$ cat config.mk
export PLATFORM = asap7
export DESIGN_NAME = instruction_issue
export DESIGN_NICKNAME = d
export VERILOG_FILES = /design/src/rtl/instruction_issue.sv
export SDC_FILE = /design/constraint.sdc
export NUM_CORES = 1
export LEC_CHECK = 0
export BUFFER_PORTS_ARGS = -buffer_cell BUFx4_ASAP7_75t_R
export CAP_MARGIN = 40
export CORE_ASPECT_RATIO = 1.25
export CORE_MARGIN = 1
export CORE_UTILIZATION = 60
export CORNER = BC
export DETAILED_ROUTE_END_ITERATION = 8
export PLACE_DENSITY = 0.88
export SLEW_MARGIN = 0
export SYNTH_ARGS = -nofsm -noshare
export SYNTH_HDL_FRONTEND = slang
export SYNTH_SLANG_ARGS = --single-unit
$ cat constraint.sdc
# times in ps, capacitances in fF
create_clock -name clk -period 560 [get_ports clk]
set_input_delay 112 -clock clk [delete_from_list [all_inputs] [get_ports clk]]
set_output_delay 112 -clock clk [all_outputs]
set_load 0.5 [all_outputs]
$ cat src/rtl/instruction_issue.sv
// Instruction issue stage: buffers 16-bit instructions in a small FIFO and hands them one at a
// time to the datapath control FSM via the s/w handshake, holding each in the IR until done.
module instruction_issue #(
    parameter int unsigned DEPTH = 4,
    parameter int unsigned AW    = 2
) (
    input  logic          clk,
    input  logic          reset_n,
    input  logic          in_valid,
    input  logic [15:0]   in_instr,
    output logic          in_ready,
    input  logic          w,
    input  logic [2:0]    nsel,
    output logic          s,
    output logic [2:0]    opcode,
    output logic [1:0]    op,
    output logic [1:0]    ALUop,
    output logic [1:0]    shift,
    output logic [15:0]   sximm5,
    output logic [15:0]   sximm8,
    output logic [2:0]    readnum,
    output logic [2:0]    writenum,
    output logic [AW:0]   count,
    output logic          illegal
);

    localparam logic [AW:0]   Full   = (AW+1)'(DEPTH);
    localparam logic [AW-1:0] PtrOne = AW'(1);

    typedef enum logic [1:0] {StIdle, StIssue, StExec} state_e;

    state_e        state_q, state_d;
    logic [15:0]   mem_q [DEPTH];
    logic [AW-1:0] wr_ptr_q, rd_ptr_q;
    logic [AW:0]   count_q, count_d;
    logic [15:0]   ir_q;
    logic          illegal_q;

    logic          push, pop;
    logic [15:0]   head;
    logic          head_legal;
    logic          load_ir;
    logic          drop_head;

    assign in_ready = (count_q != Full);
    // Full refuses pushes even when a pop happens in the same cycle.
    assign push     = in_valid && in_ready;
    assign head     = mem_q[rd_ptr_q];

    always_comb begin
        head_legal = 1'b0;
        unique case (head[15:11])
            5'b110_10, 5'b110_00,
            5'b101_00, 5'b101_01, 5'b101_10, 5'b101_11: head_legal = 1'b1;
            default:                                   head_legal = 1'b0;
        endcase
    end

    assign load_ir   = pop && head_legal;
    assign drop_head = pop && !head_legal;

    // FIFO storage; contents need no reset since pointers and count gate visibility.
    always_ff @(posedge clk) begin
        if (push) begin
            mem_q[wr_ptr_q] <= in_instr;
        end
    end

    always_comb begin
        count_d = count_q;
        unique case ({push, pop})
            2'b10:   count_d = count_q + 1'b1;
            2'b01:   count_d = count_q - 1'b1;
            default: count_d = count_q;
        endcase
    end

    always_ff @(posedge clk or negedge reset_n) begin
        if (!reset_n) begin
            wr_ptr_q <= '0;
            rd_ptr_q <= '0;
            count_q  <= '0;
        end else begin
            if (push) begin
                wr_ptr_q <= wr_ptr_q + PtrOne;
            end
            if (pop) begin
                rd_ptr_q <= rd_ptr_q + PtrOne;
            end
            count_q <= count_d;
        end
    end

    // Issue FSM: state register.
    always_ff @(posedge clk or negedge reset_n) begin
        if (!reset_n) begin
            state_q <= StIdle;
        end else begin
            state_q <= state_d;
        end
    end

    // Issue FSM: next state.
    always_comb begin
        state_d = state_q;
        unique case (state_q)
            StIdle: begin
                if (load_ir) begin
                    state_d = StIssue;
                end
            end
            StIssue: begin
                state_d = StExec;
            end
            StExec: begin
                if (w) begin
                    state_d = load_ir ? StIssue : StIdle;
                end
            end
            default: begin
                state_d = StIdle;
            end
        endcase
    end

    // Issue FSM: outputs.
    always_comb begin
        s   = 1'b0;
        pop = 1'b0;
        unique case (state_q)
            StIdle:  pop = w && (count_q != '0);
            StIssue: s   = 1'b1;
            StExec:  pop = w && (count_q != '0);
            default: begin
                s   = 1'b0;
                pop = 1'b0;
            end
        endcase
    end

    always_ff @(posedge clk or negedge reset_n) begin
        if (!reset_n) begin
            ir_q      <= 16'h0000;
            illegal_q <= 1'b0;
        end else begin
            if (load_ir) begin
                ir_q <= head;
            end
            if (drop_head) begin
                illegal_q <= 1'b1;
            end
        end
    end

    assign illegal = illegal_q;
    assign count   = count_q;

    // Decoded fields depend only on the IR, so they hold steady for the whole execution.
    assign opcode = ir_q[15:13];
    assign op     = ir_q[12:11];
    assign ALUop  = ir_q[12:11];
    assign shift  = ir_q[4:3];
    assign sximm5 = {{11{ir_q[4]}}, ir_q[4:0]};
    assign sximm8 = {{8{ir_q[7]}}, ir_q[7:0]};

    always_comb begin
        readnum = 3'b000;
        unique case (nsel)
            3'b100:  readnum = ir_q[10:8];
            3'b010:  readnum = ir_q[7:5];
            3'b001:  readnum = ir_q[2:0];
            default: readnum = 3'b000;
        endcase
    end

    assign writenum = readnum;

endmodule
==> results of run 1 <==
-- cell usage in the layout, fill, tap and decap left out, drive strengths merged --
cell / count
AOI21: 2
OR3: 15
NOR2: 66
DFFHQN: 64
XNOR2: 7
OR2: 1
NAND3: 1
AOI211: 2
TIEHI: 26
DFFASRHQN: 26
OAI21: 4
INV: 59
AND3: 8
AO21: 66
AND2: 9
BUF: 95
OA21: 15
OR4: 1
AO211: 5
OA22: 4
NAND2: 34
AND4: 1
OAI22: 3
OA211: 29
-- critical path: stages, from the launching register on --
cell         delay, ps
DFFASRHQNx1        101
BUFx3               57
NAND2x1             16
OA211x2             24
OAI21x1              9
AO211x2             39
INVx2               31
OA21x2              22
-- registers in the layout (all words and copies together), names as in the netlist --
| register | count |
|---|---|
| rd_ptr_q | 2 |
| illegal | 1 |
| state_q | 2 |
| ir_q | 16 |
| wr_ptr_q | 2 |
| count | 3 |
| mem_q | 64 |
-- per-stage QoR --
stage	utilization	hold WS [ps]	power [W]	cells	worst slack (ps)
2_1_floorplan	-	35.9	0.00117	515	268
5_1_grt	0.694	39.3	0.00146	627	233
3_3_place_gp	0.668	37.3	0.00125	607	243
4_1_cts	0.694	38.1	0.00142	627	241
6_report	0.694	37.7	0.00141	627	241
3_5_place_dp	0.677	37.7	0.00128	611	241
-- power by group through the flow --
stage / registers, W / logic (W) / clock network (W)
6_report: 0.000572 / 0.000695 / 0.000145
5_1_grt: 0.000580 / 0.000728 / 0.000154
4_1_cts: 0.000573 / 0.000698 / 0.000147
3_5_place_dp: 0.000582 / 0.000695 / 0
3_3_place_gp: 0.000580 / 0.000675 / 0
2_1_floorplan: 0.000552 / 0.000619 / 0
-- final cells by class --
cell class / instances / area [um^2]
clock inverter: 1 / 0.0729
timing repair buffer: 80 / 8.76
inverter: 58 / 2.61
sequential: 90 / 28.5
multi-input combinational: 273 / 27.0
fill: 507 / 31.9
tie: 26 / 1.14
tap: 84 / 2.45
clock buffer: 15 / 1.65
-- per-layer routing --
layer | vias to the layer above | track usage
M6 | 0 | 0
M5 | 0 | 0.0327
M2 | 2072 | 0.173
M1 | 1617 | -
M3 | 227 | 0.178
M7 | - | 0
M4 | 38 | 0.0315
-- worst min path at each step --
stage               cells after the start  startpoint  endpoint  slack (ps)
global route                            1     illegal   illegal          39
detailed placement                      1    ir_q[15]  ir_q[15]          38
global placement                        1     illegal   illegal          37
finish                                  1    ir_q[15]  ir_q[15]          38
CTS                                     1    ir_q[15]  ir_q[15]          38
floorplan                               1     illegal   illegal          36
-- cells by family (layout without fill, tap and decap cells) --
logic type,count (synthesis),count (layout),share of synthesized area
AO/OA/AOI/OAI,130,130,0.219
buffers and inverters,126,154,0.126
XOR/XNOR,7,7,0.0177
AND/OR/NAND/NOR,136,136,0.189
other,1,26,0.000688
flip-flops,90,90,0.448
==> impl_metrics.env, run 1 <==
export IMPL_status="completed"
export IMPL_power_switching_w=0.000470
export IMPL_cts_tree="done"
export IMPL_synthFlopType="DFFHQNx1"
export IMPL_synthArstFlopShare=0.289
export IMPL_finalSetupTns_ps=0
export IMPL_switching_share=0.333
export IMPL_synth_area_leaders="DFFHQNx1 29%, DFFASRHQNx1 15%, AO21x1 9.1%"
export IMPL_cp_required_ps=595
export IMPL_rsz0062_at_grt="no"
export IMPL_core_area_um2=104
export IMPL_setup_violations=0
export IMPL_worstSetupPathType="reg2reg"
export IMPL_synth_top_cell_by_area="DFFHQNx1"
export IMPL_first_pass_iters=4
export IMPL_drt_m2_wl_um=357
export IMPL_top_layer="M5"
export IMPL_cts_resized=0
export IMPL_clockBufferDepth=2
export IMPL_placed_cell_area_um2=70.5
export IMPL_syn2layout_area_growth_pct=13.6
export IMPL_power_density_nw_per_um2=19500
export IMPL_p_int_w=0.000942
export IMPL_cts_root_buffer="BUFx4"
export IMPL_viasPerCell=6.31
export IMPL_clock_fmax_ghz=3.13
export IMPL_grt_pass1_vias=3743
export IMPL_p_leak_nw=40.9
export IMPL_cp_startpoint="rd_ptr_q[0]"
export IMPL_synth_top_area_share=0.293
export IMPL_dr_wl_m4_um=115
export IMPL_combPwrFrac=0.492
export IMPL_dp_hpwl_um=747
export IMPL_hold_path_class="reg2reg"
export IMPL_avgSynthCellArea_um2=0.130
export IMPL_wl_m3_um=491
export IMPL_num_rows=42
export IMPL_synth_distinct_cells=29
export IMPL_drcViolationCount=0
export IMPL_r2r_slack_ps=241
export IMPL_post_route_period_util=0.570
export IMPL_cts_max_level=3
export IMPL_skew_ps=2.45
export IMPL_peakVddDrop_v=0.00608
export IMPL_grt_ovfl_total=0
export IMPL_grt_max_degree=38
export IMPL_yosys_top_cells_count="66 x AO21x1, 66 x NOR2x1, 64 x DFFHQNx1"
export IMPL_end_kind="flop"
export IMPL_start_util=0.611
export IMPL_clk_latency_ps=47
export IMPL_finalCriticalPeriod_ps=319
export IMPL_synth_seq_cells=90
export IMPL_grt_pass1_wl_mm=1.66
export IMPL_nNetsFinal=561
export IMPL_worstSetupEndpoint="ir_q[10]"
export IMPL_num_vias=3954
export IMPL_worstRegToRegCells=7
export IMPL_worstMarginPinSlew_ps=158
export IMPL_final_layout_size_suffix_gt1_frac=0.313
export IMPL_crit_arrival_ps=354
export IMPL_wl_per_cell_um=1.60
export IMPL_final_hold_viol_count=0
export IMPL_die_area_um2=151
export IMPL_die_h_um=13.5
export IMPL_reg2reg_from="rd_ptr_q[0]"
export IMPL_netlist_instances=490
export IMPL_syn_area_um2=63.6
export IMPL_power_frac_clock=0.103
export IMPL_cts_reportedPaths_clkPinSlew_ps=18
export IMPL_chipWidth_um=11.2
export IMPL_drt_initial_drc_count=106
export IMPL_wirelength_mm=1.01
export IMPL_fin_area_um2=72.2
export IMPL_place_congestion=0.550
export IMPL_power_frac_seq=0.405
export IMPL_cts_setup_buffers=0
export IMPL_start_kind="flop"
export IMPL_grt_usage=0.0849
export IMPL_port_buffers=75
export IMPL_cts_buffers=9
export IMPL_slew_limit_headroom=0.508
export IMPL_hold_buffers=0
export IMPL_io_pins=76
export IMPL_ys_warn_count=1
export IMPL_clock_sinks=90
export IMPL_antenna_cells=0
export IMPL_ant_nets=0
export IMPL_cap_violations=0
export IMPL_ys_seq_area_frac=0.448
export IMPL_r2r_end="ir_q[10]"
export IMPL_slew_violations=0
export IMPL_crit_fanout=37
No activity file was read; power rests on OpenSTA's default activity.
==> run 2: changes to the inputs <==
CORE_UTILIZATION = 52   (was 60)
PLACE_DENSITY = 0.81   (was 0.88)
clock period = 270 ps   (was 560 ps; I/O delays follow)
==> run 2 against run 1 <==
Against the previous run:
- clock-buffer cell count is 1 higher
- combinational power increased by 110%
- routed wire length rose by 2.4%
- worst hold slack worse by 28 ps
- largest power group unchanged
- highest routed layer unchanged
- critical path type unchanged
==> impl_metrics.env, run 2 (synthesis results as in run 1) <==
export IMPL_num_vias=3948
export IMPL_switching_share=0.332
export IMPL_place_congestion=0.532
export IMPL_setup_violations=0
export IMPL_io_pins=76
export IMPL_power_frac_seq=0.390
export IMPL_busiest_layer="M2"
export IMPL_p_int_w=0.00197
export IMPL_first_pass_iters=4
export IMPL_viasPerCell=6.19
export IMPL_cap_violations=0
export IMPL_final_layout_size_suffix_gt1_frac=0.319
export IMPL_cts_root_buffer="BUFx4"
export IMPL_hold_buffers=0
export IMPL_r2r_end="ir_q[8]"
export IMPL_dp_hpwl_um=754
export IMPL_nNetsFinal=566
export IMPL_worstRegToRegCells=6
export IMPL_seq_area_um2=28.5
export IMPL_r2r_slack_ps=17
export IMPL_start_kind="flop"
export IMPL_grt_ovfl_total=0
export IMPL_rsz0062_at_grt="no"
export IMPL_grt_pass1_wl_mm=1.67
export IMPL_wirelength_mm=1.03
export IMPL_multiInputGateArea_um2=27.0
export IMPL_slowest_stage="DFFASRHQNx1"
export IMPL_die_h_um=14.4
export IMPL_crit_fanout=18
export IMPL_combPwrFrac=0.497
export IMPL_slew_limit_headroom=0.751
export IMPL_largest_register_ffs=64
export IMPL_power_frac_clock=0.113
export IMPL_core_area_um2=119
export IMPL_cts_buffers=9
export IMPL_fin_area_um2=72.6
export IMPL_grt_util_m2=0.166
export IMPL_chipWidth_um=11.9
export IMPL_antenna_cells=0
export IMPL_end_kind="flop"
export IMPL_slew_violations=0
export IMPL_cpPeakStageDelay_ps=56
export IMPL_reg2reg_from="rd_ptr_q[1]"
export IMPL_clock_fmax_ghz=3.95
export IMPL_setup_ws_ps=16.6
export IMPL_clk_latency_ps=48
export IMPL_p_leak_nw=40.8
export IMPL_critPathTopFamily="compound AO/OA/AOI/OAI gates"
export IMPL_drcViolationCount=0
export IMPL_finalCriticalPeriod_ps=253
export IMPL_grt_use_m4=0.0228
export IMPL_regMostFlops="mem_q"
export IMPL_cts_tree="done"
export IMPL_syn2layout_area_growth_pct=14.2
export IMPL_use_m3=0.147
export IMPL_die_area_um2=171
export IMPL_post_route_period_util=0.938
export IMPL_wl_per_cell_um=1.61
export IMPL_crit_path_cell_trace="INVx3 -> OA211x2 -> OR4x1 -> AO211x2 -> INVx2 -> OA21x2"
export IMPL_skew_ps=3.30
export IMPL_wl_m3_um=498
export IMPL_cp_required_ps=304
export IMPL_peakVddDrop_v=0.0100
export IMPL_cp_buffers_inverters=2
export IMPL_cts_resized=0
export IMPL_clockBufferDepth=2
export IMPL_nFillCells=610
export IMPL_drt_initial_drc_count=101
export IMPL_place_ws_ps=12.8
export IMPL_num_rows=45
export IMPL_ant_nets=0
export IMPL_power_switching_w=0.000983
export IMPL_grt_pass1_vias=3726
export IMPL_crit_arrival_ps=288
export IMPL_hold_path_class="in2async"
export IMPL_port_buffers=75
export IMPL_grt_max_degree=33
export IMPL_clock_sinks=90
export IMPL_final_hold_viol_count=0
export IMPL_placed_cell_area_um2=70.5
export IMPL_status="completed"
export IMPL_power_density_nw_per_um2=40700
export IMPL_grt_usage=0.0753
export IMPL_worstMarginPinSlew_ps=79.6
export IMPL_dr_wl_m4_um=109
export IMPL_cts_max_level=3
export IMPL_layout_common_cells="84 x BUFx4, 66 x NOR2x1, 66 x AO21x1, 64 x DFFHQNx1, 54 x INVx1"
export IMPL_cts_reportedPaths_clkPinSlew_ps=19
export IMPL_drt_m2_wl_um=378
export IMPL_final_common_cell="BUFx4"
export IMPL_worstSetupPathType="reg2reg"
export IMPL_start_util=0.533
export IMPL_finalSetupTns_ps=0
==> run 2: cell types whose count changed in the layout (fill, tap and decap cells not counted) <==
cell / previous run / this run
BUFx12f: 3 / 0
BUFx3: 1 / 7
BUFx12: 2 / 0
BUFx4f: 3 / 4
BUFx6f: 0 / 3
BUFx24: 0 / 1
INVx3: 2 / 1
==> run 2: per-stage QoR <==
step	std cells	util	total power, W	hold slack [ps]
3_3_place_gp	621	0.590	0.00261	37.3
4_1_cts	637	0.607	0.00296	11.4
2_1_floorplan	515	-	0.00243	35.9
3_5_place_dp	621	0.590	0.00263	37.3
6_report	638	0.608	0.00296	10.1
5_1_grt	638	0.608	0.00306	9.55
==> run 2: worst max-delay path by stage <==
| stage | startpoint | to | slack [ps] | cells after the start |
|---|---|---|---|---|
| after floorplan | rd_ptr_q[0] | ir_q[7] | 56 | 8 |
| after global placement | rd_ptr_q[0] | ir_q[7] | 17 | 6 |
| after detailed placement | rd_ptr_q[0] | ir_q[5] | 13 | 6 |
| after CTS | rd_ptr_q[0] | ir_q[1] | 9 | 6 |
| after global routing | rd_ptr_q[1] | ir_q[9] | 12 | 6 |
| final | rd_ptr_q[1] | ir_q[8] | 17 | 6 |
==> run 2: power by group through the flow <==
stage	logic (W)	clock network (W)	registers, W
CTS	0.00146	0.000339	0.00116
finish	0.00147	0.000335	0.00115
global route	0.00154	0.000351	0.00117
detailed placement	0.00146	0	0.00118
global placement	0.00144	0	0.00118
floorplan	0.00128	0	0.00115
==> run 2: per-layer routing <==
layer	up-vias	share of wire
M7	-	0
M6	0	0
M5	0	0.041
M4	43	0.11
M3	201	0.48
M2	2077	0.37
M1	1627	-
==> run 2: repair_timing <==
action,in CTS,in global routing
endpoints found under the hold margin,0,0
setup buffers,0,1
endpoints found under the setup margin,0,7
==> run 2: cell type report <==
class / instances / area share
Sequential cell: 90 / 0.393
Multi-Input combinational cell: 273 / 0.372
Tie cell: 26 / 0.0157
Clock buffer: 16 / 0.0271
Timing Repair Buffer: 85 / 0.120
Inverter: 58 / 0.0359
Tap cell: 90 / 0.0361
==> run 3: changes to the inputs <==
CORE_MARGIN = 1.2   (was 1)
MAX_ROUTING_LAYER = M5   (was not set)
==> run 3 against run 2 <==
Against the previous run:
- combinational power hardly changed
- maximum frequency is 0.77% higher
- cell count is 0.63% higher
- die area is 6.2% higher
- register-to-register slack better by 2 ps
- routed wire length is 2.2% higher
- clock skew is 0.43 ps higher
- flip-flop and latch count stayed put
- critical path type unchanged
==> impl_metrics.env, run 3 (synthesis results as in run 1) <==
export IMPL_p_int_w=0.00197
export IMPL_setup_violations=0
export IMPL_status="completed"
export IMPL_final_common_cell="BUFx4"
export IMPL_cts_buffers=9
export IMPL_final_layout_size_suffix_gt1_frac=0.324
export IMPL_chipWidth_um=12.3
export IMPL_viasPerCell=6.14
export IMPL_clk_latency_ps=49
export IMPL_crit_fanout=18
export IMPL_start_kind="flop"
export IMPL_regMostFlops="mem_q"
export IMPL_switching_share=0.336
export IMPL_dp_hpwl_um=777
export IMPL_num_rows=45
export IMPL_largest_register_ffs=64
export IMPL_cp_required_ps=306
export IMPL_clock_sinks=90
export IMPL_die_area_um2=181
export IMPL_nNetsFinal=570
export IMPL_die_h_um=14.8
export IMPL_cap_violations=0
export IMPL_num_vias=3942
export IMPL_clockBufferDepth=2
export IMPL_drcViolationCount=0
export IMPL_slew_violations=0
export IMPL_grt_ovfl_total=0
export IMPL_grt_pass1_wl_mm=1.71
export IMPL_wl_per_cell_um=1.64
export IMPL_slew_limit_headroom=0.701
export IMPL_power_frac_clock=0.112
export IMPL_port_buffers=75
export IMPL_io_pins=76
export IMPL_multiInputGateArea_um2=27.0
export IMPL_worstSetupPathType="reg2reg"
export IMPL_final_hold_viol_count=0
export IMPL_peakVddDrop_v=0.0114
export IMPL_end_kind="flop"
export IMPL_layout_common_cells="84 x BUFx4, 66 x NOR2x1, 66 x AO21x1, 64 x DFFHQNx1, 54 x INVx1"
export IMPL_ant_nets=0
export IMPL_wirelength_mm=1.05
export IMPL_clock_fmax_ghz=3.98
export IMPL_p_leak_nw=41.0
export IMPL_worstMarginPinSlew_ps=95.7
export IMPL_power_frac_seq=0.388
export IMPL_skew_ps=3.73
export IMPL_cts_root_buffer="BUFx4"
export IMPL_grt_usage=0.0942
export IMPL_post_route_period_util=0.931
export IMPL_power_density_nw_per_um2=40800
export IMPL_rsz0062_at_grt="no"
export IMPL_cts_reportedPaths_clkPinSlew_ps=19
export IMPL_syn2layout_area_growth_pct=14.6
export IMPL_power_switching_w=0.000997
export IMPL_finalSetupTns_ps=0
export IMPL_start_util=0.533
export IMPL_drt_initial_drc_count=82
export IMPL_p_total_w=0.00297
export IMPL_finalCriticalPeriod_ps=251
export IMPL_antenna_cells=0
export IMPL_first_pass_iters=4
export IMPL_grt_pass1_vias=3753
export IMPL_place_congestion=0.602
export IMPL_grt_max_degree=41
export IMPL_cts_tree="done"
export IMPL_crit_arrival_ps=287
export IMPL_combPwrFrac=0.501
export IMPL_hold_path_class="in2async"
export IMPL_nFillCells=628
export IMPL_core_area_um2=119
export IMPL_cts_max_level=3
export IMPL_seq_area_um2=28.5
## run 3: worst max-delay path, stage by stage (launching register included)
cell         delay, ps
DFFASRHQNx1         58
BUFx3               21
NAND2x1              6
OA211x2             27
OR4x1               31
AO211x2             40
INVx2               31
OA21x2              22
## run 3: cell type report
| class | count | share of cell area |
|---|---|---|
| clock buffer | 13 | 0.0234 |
| clock inverter | 3 | 0.00300 |
| inverter | 58 | 0.0358 |
| multi-input combinational | 273 | 0.371 |
| sequential | 90 | 0.391 |
| tap | 90 | 0.0360 |
| tie | 26 | 0.0156 |
| timing repair buffer | 89 | 0.123 |
## run 3: power groups by stage
stage               registers (W)  logic [W]  clock network (W)
finish                    0.00115    0.00149           0.000332
detailed placement        0.00118    0.00147                  0
global placement          0.00117    0.00145                  0
global route              0.00117    0.00156           0.000347
floorplan                 0.00115    0.00128                  0
CTS                       0.00116    0.00147           0.000333
## run 3: path summary, 6_finish.rpt
check	endpoint	slack, ps	depth (start not counted)	from
worst max-delay path	ir_q[10]	19	7	rd_ptr_q[0]
worst min-delay path	wr_ptr_q[0]	9	1	reset_n
worst max register to register	ir_q[10]	19	7	rd_ptr_q[0]
worst min register to register	illegal	38	1	illegal
max in group asynchronous	ir_q[9]	243	1	reset_n
min in group clk	mem_q[0][9]	24	2	in_instr[9]
## run 3: metrics by stage
step,instance area (um^2),setup WS (ps),utilization,instances,hold slack (ps)
global placement,70.6,13.8,0.591,622,37.2
finish,72.9,18.6,0.610,642,9.31
floorplan,64.7,55.9,-,515,35.9
CTS,72.5,5.16,0.607,638,11.6
global route,72.9,9.90,0.610,642,8.77
detailed placement,70.6,8.50,0.591,622,37.7
## run 3: metal layers
metal | vias up | routed length (um) | track usage
M1 | 1635 | - | -
M2 | 2080 | 414 | 0.159
M3 | 188 | 508 | 0.147
M4 | 39 | 88 | 0.0174
M5 | 0 | 40 | 0.0299
M6 | 0 | 0 | -
M7 | - | 0 | -
## run 3: what timing repair did
action                                 CTS  global route
hold buffers                             0             0
setup buffers                            0             4
setup endpoints to repair                0            13
endpoints found under the hold margin    0             0
resized for setup                        0             0
